**config.mk**
```make
export PLATFORM = ihp-sg13g2
export DESIGN_NAME = mux_rr_sel_arbiter_flat
export DESIGN_NICKNAME = d
export VERILOG_FILES = /design/src/rtl/mux_rr_sel_arbiter_if.sv /design/src/rtl/mux_rr_sel_arbiter.sv /design/src/flat_wrapper.sv
export SDC_FILE = /design/constraint.sdc
export NUM_CORES = 1
export LEC_CHECK = 0
export ABC_AREA = 1
export BUFFER_PORTS_ARGS = -buffer_cell sg13g2_buf_1
export CORE_AREA = 20 20 83 86
export CTS_CLUSTER_SIZE = 4
export DETAILED_ROUTE_END_ITERATION = 7
export DIE_AREA = 0 0 103 106
export GPL_TIMING_DRIVEN = 0
export PLACE_DENSITY = 0.77
export SETUP_SLACK_MARGIN = 0.05
export SLEW_MARGIN = 15
export SYNTH_ARGS = -nofsm -noshare
export SYNTH_HDL_FRONTEND = slang
export SYNTH_SLANG_ARGS = --single-unit
```
**constraint.sdc**
```tcl
create_clock -name clk -period 1.5 [get_ports clk]
set_input_delay 0.3 -clock clk [delete_from_list [all_inputs] [get_ports clk]]
set_output_delay 0.3 -clock clk [all_outputs]
set_load 0.03 [all_outputs]
```
**src/rtl/mux_rr_sel_arbiter_if.sv**
```systemverilog
// Request/select bundle between the four sources, the round-robin arbiter and the 4:1 mux consumer.
// With MUX_ARB_LOCK_EN defined the bundle also carries the lock input.
interface mux_rr_sel_arbiter_if #(
  parameter int CNT_W = 8
);
  logic [3:0]       req;
  logic             ready;
`ifdef MUX_ARB_LOCK_EN
  logic             lock;
`endif
  logic [1:0]       sel;
  logic [3:0]       grant;
  logic             valid;
  logic [CNT_W-1:0] beat;

  // Arbiter side.
  modport master (
    input  req,
    input  ready,
`ifdef MUX_ARB_LOCK_EN
    input  lock,
`endif
    output sel,
    output grant,
    output valid,
    output beat
  );

  // Sources and consumer side.
  modport slave (
    output req,
    output ready,
`ifdef MUX_ARB_LOCK_EN
    output lock,
`endif
    input  sel,
    input  grant,
    input  valid,
    input  beat
  );
endinterface

```
**src/rtl/mux_rr_sel_arbiter.sv**
```systemverilog
// Round-robin arbiter driving the 2-bit select of a 4:1 mux, with a per-grant beat dwell limit.
// Optional MUX_ARB_LOCK_EN adds a lock input that suspends dwell expiry while asserted.
module mux_rr_sel_arbiter #(
  parameter int DWELL = 4,
  parameter int CNT_W = 8
) (
  input  logic                  clk,
  input  logic                  rst_n,
  mux_rr_sel_arbiter_if.master  bus
);

  typedef enum logic {IDLE = 1'b0, GRANT = 1'b1} state_t;

  localparam logic [CNT_W-1:0] DWELL_M1 = CNT_W'(DWELL - 1);

  state_t           state_q, state_d;
  logic [1:0]       sel_q, sel_d;
  logic [1:0]       last_q, last_d;
  logic [3:0]       grant_q, grant_d;
  logic             valid_q, valid_d;
  logic [CNT_W-1:0] beat_q, beat_d;

  logic [2:0]       pick;
  logic             xfer;
  logic             at_dwell;
  logic             drop;
  logic             expire;

  // Returns {found, index}: first set request at or after last+1, wrapping once.
  function automatic logic [2:0] rr_pick(input logic [3:0] r, input logic [1:0] last);
    logic [2:0] res;
    logic [1:0] idx;
    res = 3'b000;
    for (int i = 1; i <= 4; i++) begin
      idx = last + 2'(i);
      if (!res[2] && r[idx]) res = {1'b1, idx};
    end
    return res;
  endfunction

  function automatic logic [3:0] onehot(input logic [1:0] idx);
    return 4'b0001 << idx;
  endfunction

  always_comb begin
    state_d  = state_q;
    sel_d    = sel_q;
    last_d   = last_q;
    grant_d  = grant_q;
    valid_d  = valid_q;
    beat_d   = beat_q;
    drop     = 1'b0;
    expire   = 1'b0;
    pick     = rr_pick(bus.req, last_q);
    xfer     = valid_q && bus.ready;
    at_dwell = (beat_q == DWELL_M1);

    unique case (state_q)
      IDLE: begin
        valid_d = 1'b0;
        grant_d = 4'b0000;
        beat_d  = '0;
        if (pick[2]) begin
          state_d = GRANT;
          sel_d   = pick[1:0];
          last_d  = pick[1:0];
          grant_d = onehot(pick[1:0]);
          valid_d = 1'b1;
        end
      end

      GRANT: begin
        drop = !bus.req[sel_q];
`ifdef MUX_ARB_LOCK_EN
        expire = xfer && at_dwell && !bus.lock;
`else
        expire = xfer && at_dwell;
`endif
        if (drop || expire) begin
          // Re-arbitrate in the same cycle so consecutive grants have no bubble.
          beat_d = '0;
          if (pick[2]) begin
            sel_d   = pick[1:0];
            last_d  = pick[1:0];
            grant_d = onehot(pick[1:0]);
            valid_d = 1'b1;
          end else begin
            state_d = IDLE;
            grant_d = 4'b0000;
            valid_d = 1'b0;
          end
        end else if (xfer && !at_dwell) begin
          // Under lock the count saturates at DWELL-1 instead of expiring.
          beat_d = beat_q + 1'b1;
        end
      end

      default: begin
        state_d = IDLE;
        grant_d = 4'b0000;
        valid_d = 1'b0;
        beat_d  = '0;
      end
    endcase
  end

  always_ff @(posedge clk or negedge rst_n) begin
    if (!rst_n) begin
      state_q <= IDLE;
      sel_q   <= 2'd0;
      last_q  <= 2'd3;
      grant_q <= 4'b0000;
      valid_q <= 1'b0;
      beat_q  <= '0;
    end else begin
      state_q <= state_d;
      sel_q   <= sel_d;
      last_q  <= last_d;
      grant_q <= grant_d;
      valid_q <= valid_d;
      beat_q  <= beat_d;
    end
  end

  assign bus.sel   = sel_q;
  assign bus.grant = grant_q;
  assign bus.valid = valid_q;
  assign bus.beat  = beat_q;

endmodule

```
**src/flat_wrapper.sv**
```systemverilog
// flat-port wrapper written by rule: the top's interface ports become plain ports
module mux_rr_sel_arbiter_flat 
#(
  parameter int DWELL = 4,
  parameter int CNT_W = 8
)
  (clk, rst_n, bus_req, bus_ready, bus_sel, bus_grant, bus_valid, bus_beat);
  mux_rr_sel_arbiter_if #(.CNT_W(CNT_W)) bus_i ();
  input  logic clk;
  input  logic rst_n;
  input wire logic [$bits(bus_i.req)-1:0] bus_req;
  input wire logic [$bits(bus_i.ready)-1:0] bus_ready;
  output wire logic [$bits(bus_i.sel)-1:0] bus_sel;
  output wire logic [$bits(bus_i.grant)-1:0] bus_grant;
  output wire logic [$bits(bus_i.valid)-1:0] bus_valid;
  output wire logic [$bits(bus_i.beat)-1:0] bus_beat;
  assign bus_i.req = bus_req;
  assign bus_i.ready = bus_ready;
  assign bus_sel = bus_i.sel;
  assign bus_grant = bus_i.grant;
  assign bus_valid = bus_i.valid;
  assign bus_beat = bus_i.beat;
  mux_rr_sel_arbiter #(.DWELL(DWELL), .CNT_W(CNT_W)) u_core (.clk(clk), .rst_n(rst_n), .bus(bus_i));
endmodule
```
Word-level counts from Yosys, hierarchy flattened
Cells that the tools add are included.
{ "totals": {"ff_bits": 18, "in_bits": 7, "out_inout_bits": 15, "word_cells": 63} }
{ "classes": {"add_sub_neg": 4, "n_lt_le_gt_ge": 5, "n_eq_ne": 3, "n_shift": 1, "n_mux": 31, "bitwise": 1, "n_reduce_logical": 12} }
{ "op_table": {"columns": ["op", "n"], "rows": [
  ["8-bit 2-to-1 mux", 2],
  ["8-bit case mux with 2 select lines", 1],
  ["2-bit by 3-bit less-than comparator with 1-bit output (second input constant)", 5],
  ["3-bit 2-to-1 mux", 4],
  ["1-bit binary-select mux with 2-bit select", 5],
  ["8-bit by 1-bit adder with 8-bit output (second input constant)", 1],
  ["8-bit by 2-bit == test with 1-bit output (second input constant)", 1],
  ["1-bit 2-to-1 mux", 8],
  ["2-bit 2-to-1 mux", 4],
  ["4-bit 2-to-1 mux", 2],
  ["2-bit case mux with 2 select lines", 2],
  ["4-bit case mux with 2 select lines", 1],
  ["1-bit logical AND", 6],
  ["1-bit zero test", 5],
  ["2-bit adder (second input constant)", 2],
  ["1-bit case mux with 2 select lines", 2],
  ["1-bit by 2-bit left shift with 4-bit output (first input constant)", 1],
  ["3-bit inequality test (second input constant)", 1],
  ["2-bit by 1-bit adder with 2-bit output (second input constant)", 1],
  ["2-bit inequality test (second input constant)", 1],
  ["1-bit logical OR", 1],
  ["1-bit NOT", 1]
]} }

Longest topological paths before layout
{ "logic_depth": {"depth_word": 17, "depth_mapped": 12} }

Worst setup path before layout
No wires, ideal clock.
{ "synth_timing": {"kind": "register to register", "startpoint": "register u_core.sel_q[0], in the netlist u_core.bus.sel[0]", "endpoint": "register u_core.valid_q, in the netlist u_core.bus.valid", "setup_time_ns": 0.119, "arrival_time_ns": 0.952, "required_ns": 1.381, "setup_slack_ns": 0.429, "path_stages_with_launch": 11, "n_path_buf": 2, "cell_sequence": "dfrbpq_1 > nand2_1 > o21ai_1 > nand2_1 > nand2_2 > nand2_1 > nor2b_2 > buf_8 > nor2b_2 > buf_8 > a21o_1"} }
{ "synth_between": {"elab_chain_cells": 5} }
{ "synth_rtl": {"columns": ["element", "line_no", "source"], "rows": [
  ["start, declared", "mux_rr_sel_arbiter.sv:17", "logic [1:0] sel_q, sel_d;"],
  ["start signal, assigned", "mux_rr_sel_arbiter.sv:117", "sel_q <= sel_d;"],
  ["1-bit binary-select mux with 2-bit select", "mux_rr_sel_arbiter.sv:73", "drop = !bus.req[sel_q];"],
  ["1-bit 2-to-1 mux (not written as such)", "mux_rr_sel_arbiter.sv:73", null],
  ["1-bit zero test", "mux_rr_sel_arbiter.sv:73", null],
  ["1-bit logical OR", "mux_rr_sel_arbiter.sv:79", "if (drop || expire) begin"],
  ["2-bit inequality test (no line)", null, null],
  ["end signal, assigned", "mux_rr_sel_arbiter.sv:120", "valid_q <= valid_d;"],
  ["end, declared", "mux_rr_sel_arbiter.sv:20", "logic valid_q, valid_d;"]
]} }
Every way passes these cells. The select of a mux whose other input is x is not followed.
A chain may end at the register's enable or synchronous reset.

Worst setup path after layout
{ "layout_timing": {"startpoint": "register u_core.beat_q[4], in the netlist u_core.bus.beat[4]", "endpoint": "register u_core.grant_q[0], in the netlist u_core.bus.grant[0]"} }
{ "layout_between": {"elab_chain_cells": 4} }
{ "layout_rtl": {"columns": ["element", "line_no", "source"], "rows": [
  ["start, declared", "mux_rr_sel_arbiter.sv:21", "logic [CNT_W-1:0] beat_q, beat_d;"],
  ["start signal, assigned", "mux_rr_sel_arbiter.sv:121", "beat_q <= beat_d;"],
  ["8-bit by 2-bit == test with 1-bit output", "mux_rr_sel_arbiter.sv:56", "at_dwell = (beat_q == DWELL_M1);"],
  ["1-bit logical AND", "mux_rr_sel_arbiter.sv:77", "expire = xfer && at_dwell;"],
  ["1-bit logical OR", "mux_rr_sel_arbiter.sv:79", null],
  ["2-bit inequality test (no line)", null, null],
  ["end signal, assigned", "mux_rr_sel_arbiter.sv:119", "grant_q <= grant_d;"],
  ["end, declared", "mux_rr_sel_arbiter.sv:19", "logic [3:0] grant_q, grant_d;"]
]} }
Every way passes these cells.

==> run metrics <==
status=finished clean; Worst VDD drop=0.006634 V; clk sink count=18; Max Buffers Root-to-Sink=2; Pwr Density=929.2 mW/mm^2; crit-path leading delay family=simple AND/OR/NAND/NOR gates; Worst Hold Slack=0.3066 ns; CP Buf/Inv Count=4; DR pass1 iterations=4; FF-to-FF setup slack=0.19 ns; Vias/cell=5.445; CTS tree=done; normalized max-slew margin=0.8946; Root Buffer=buf_2; TAP cells=0; initial core utilization=0.5538; Synth-to-Final Area Change=12.59%; Worst setup EP type=flop; GRT Total Usage=0.04903; Mapped Cells=148; Num CTS Buffers=5; crit start category=flop; pin count of the biggest net entering global routing=9; Core Footprint=0.003774 mm^2; initial drt markers=49; Antenna Nets Post-Route=0; Routed WL per cell=19.64 um; worst endpoint required time=1.57 ns; total power=2.187 mW; sequential share of the synthesized area=0.4219; Fin. Hold Viols=0; clock-pin slew on the worst setup and hold paths=0.06 ns; CP Depth=10; GP Congestion=0.4791; hold endpoint=u_core.bus.grant[2]$_DFFE_PN0P_; Hold Crit Class=reg -> reg; max-fanout violation count=0; Residual DRC=0; number of global-route vias before repair=1000; R2R Path End=u_core.bus.grant[0]$_DFFE_PN0P_; Setup WS pre-CTS=-0.08249 ns; height of the die=106 um; CP Data Arrival Time=1.38 ns; syn avg cell area=14.12 um^2; HP Start=u_core.bus.grant[2]$_DFFE_PN0P_; fmax=762.8 MHz; Metal3 wire length=1471 um; worst-margin pin slew=0.2643 ns; initial antenna violation count=0; global-route wire length before repair=5882 um; Final Worst Setup Slack=0.1890 ns; Synth Cell Area=0.002090 mm^2; Setup Buffers After CTS=0; Yosys cell types=23; unrepaired setup endpoints after global routing=false; via count=991; total global routing overflow=0; row count=16; full die area=0.01092 mm^2; worst-path cell chain=nor4_1, nand3_1, nor2b_2, buf_8, buf_2, nor2b_2, buf_8, buf_2, nand3_1, nand2_1; Worst Reg-to-Reg Cells=10; CP Class=reg -> reg; max-cap violations=0; final setup violation count=0; Tcrit/Tclk final=0.8740; die width=103 um; IO Count=22; final wirelength=3574 um; Port Buffers=21; layout cell share with drive strength beyond 1=0.2253; Worst path max stage delay=0.21 ns; Post-CTS Hold Buffers=0; DP Wirelength=2866 um; syn nets=155; Min-Delay Path Depth=2; post-cts sizing count=2; Max Slew Vio Count=0; # diodes=0; nets@finish=189; CP Max Fanout=8; htree depth=2; fin crit period=1.311 ns; reg-to-reg critical path startpoint=u_core.bus.beat[4]$_DFFE_PN0P_; wl on Metal2=2025 um; clk_skew=0.003793 ns; critical path's slowest cell=dfrbpq_1; routed wl Metal4=76 um; FF+latch count, synth=18; Clk Latency, worst-skew pair=0.18 ns; synth warn=1; Leakage=99.50 nW
-- routing by layer --
layer,track usage,part of all wire
Metal3,0.06978,0.41
Metal2,0.1347,0.57
Metal5,0,0
Metal4,0.001839,0.021
-- worst min-delay path, delay by kind of cell, from the launching register on --
kind | cells | cell delay, ns
DFF | 1 | 0.19
and+or+nand+nor | 2 | 0.09
-- synthesized netlist by cell type --
cell,number,area [um^2]
nand2_1,33,239.5
dfrbpq_1,18,881.8
nand2_2,17,185.1
nor2_1,15,108.9
nand3_1,11,99.79
inv_1,10,54.43
a21oi_1,9,81.65
nor3_1,6,54.43
o21ai_1,5,45.36
inv_2,3,21.77
nor2_2,3,32.66
nor2b_1,3,27.22
nor2b_2,3,38.10
buf_8,2,47.17
xnor2_1,2,29.03
a21o_1,1,12.70
buf_16,1,45.36
inv_4,1,10.89
inv_8,1,18.14
nand2b_2,1,14.52
nor3_2,1,16.33
nor4_1,1,10.89
xor2_1,1,14.52
-- cell usage in the layout, fill, tap and decap left out, drive strengths merged --
cell type  instances
nand3             11
xnor2              2
nor3               7
a21o               1
nor2              18
inv               17
nand2             50
nor2b              6
nand2b             1
dfrbpq            18
xor2               1
o21ai              5
buf               35
a21oi              9
nor4               1
-- flip-flops by register name, summed over array words and instances, names as in the netlist --
register,count
u_core.last_q,2
u_core.bus.beat,8
u_core.bus.valid,1
u_core.bus.grant,4
u_core.bus.sel,2
u_core.state_q,1
-- per-stage QoR --
stage	TNS (ns)	instance area, um^2	std cells	util
global placement	0	2243	169	0.5942
finish	0	2353	182	0.6236
global route	0	2353	182	0.6236
floorplan	0	2090	148	-
CTS	0	2346	182	0.6216
detailed placement	-0.3766	2286	175	0.6058
-- logic make-up (layout without fill, tap and decap cells) --
family | count (synthesis) | in the layout | share of synthesized area
XOR/XNOR | 3 | 3 | 0.02083
AND/OR/NAND/NOR | 94 | 94 | 0.3958
AO/OA/AOI/OAI | 15 | 15 | 0.06684
buffers and inverters | 18 | 52 | 0.09462
flip-flops | 18 | 18 | 0.4219
-- layout make-up --
class	count	area [um^2]
Timing Repair Buffer	27	206.8
Fill cell	214	1421
Multi-Input combinational cell	112	1011
Inverter	15	105.2
Clock inverter	2	10.89
Buffer	3	92.53
Clock buffer	5	45.36
Sequential cell	18	881.8
-- where the power goes --
part / internal (mW) / switching, mW
sequential: 0.838 / 0.0748
combinational: 0.437 / 0.663
clock: 0.0702 / 0.103
total: 1.35 / 0.841
-- worst max path at each step --
stage / start / end / slack [ns]
after global routing: u_core.bus.beat[4]$_DFFE_PN0P_ / u_core.bus.grant[0]$_DFFE_PN0P_ / 0.06
after global placement: bus_req[2] / u_core.bus.beat[4]$_DFFE_PN0P_ / 0.26
after detailed placement: bus_req[2] / u_core.bus.grant[0]$_DFFE_PN0P_ / -0.08
after CTS: u_core.bus.beat[4]$_DFFE_PN0P_ / u_core.bus.grant[0]$_DFFE_PN0P_ / 0.10
after floorplan: u_core.bus.sel[0]$_DFFE_PN0P_ / u_core.bus.valid$_DFFE_PN0P_ / 0.43
final: u_core.bus.beat[4]$_DFFE_PN0P_ / u_core.bus.grant[0]$_DFFE_PN0P_ / 0.19
Note: power is estimated with default switching activity, not from simulation.
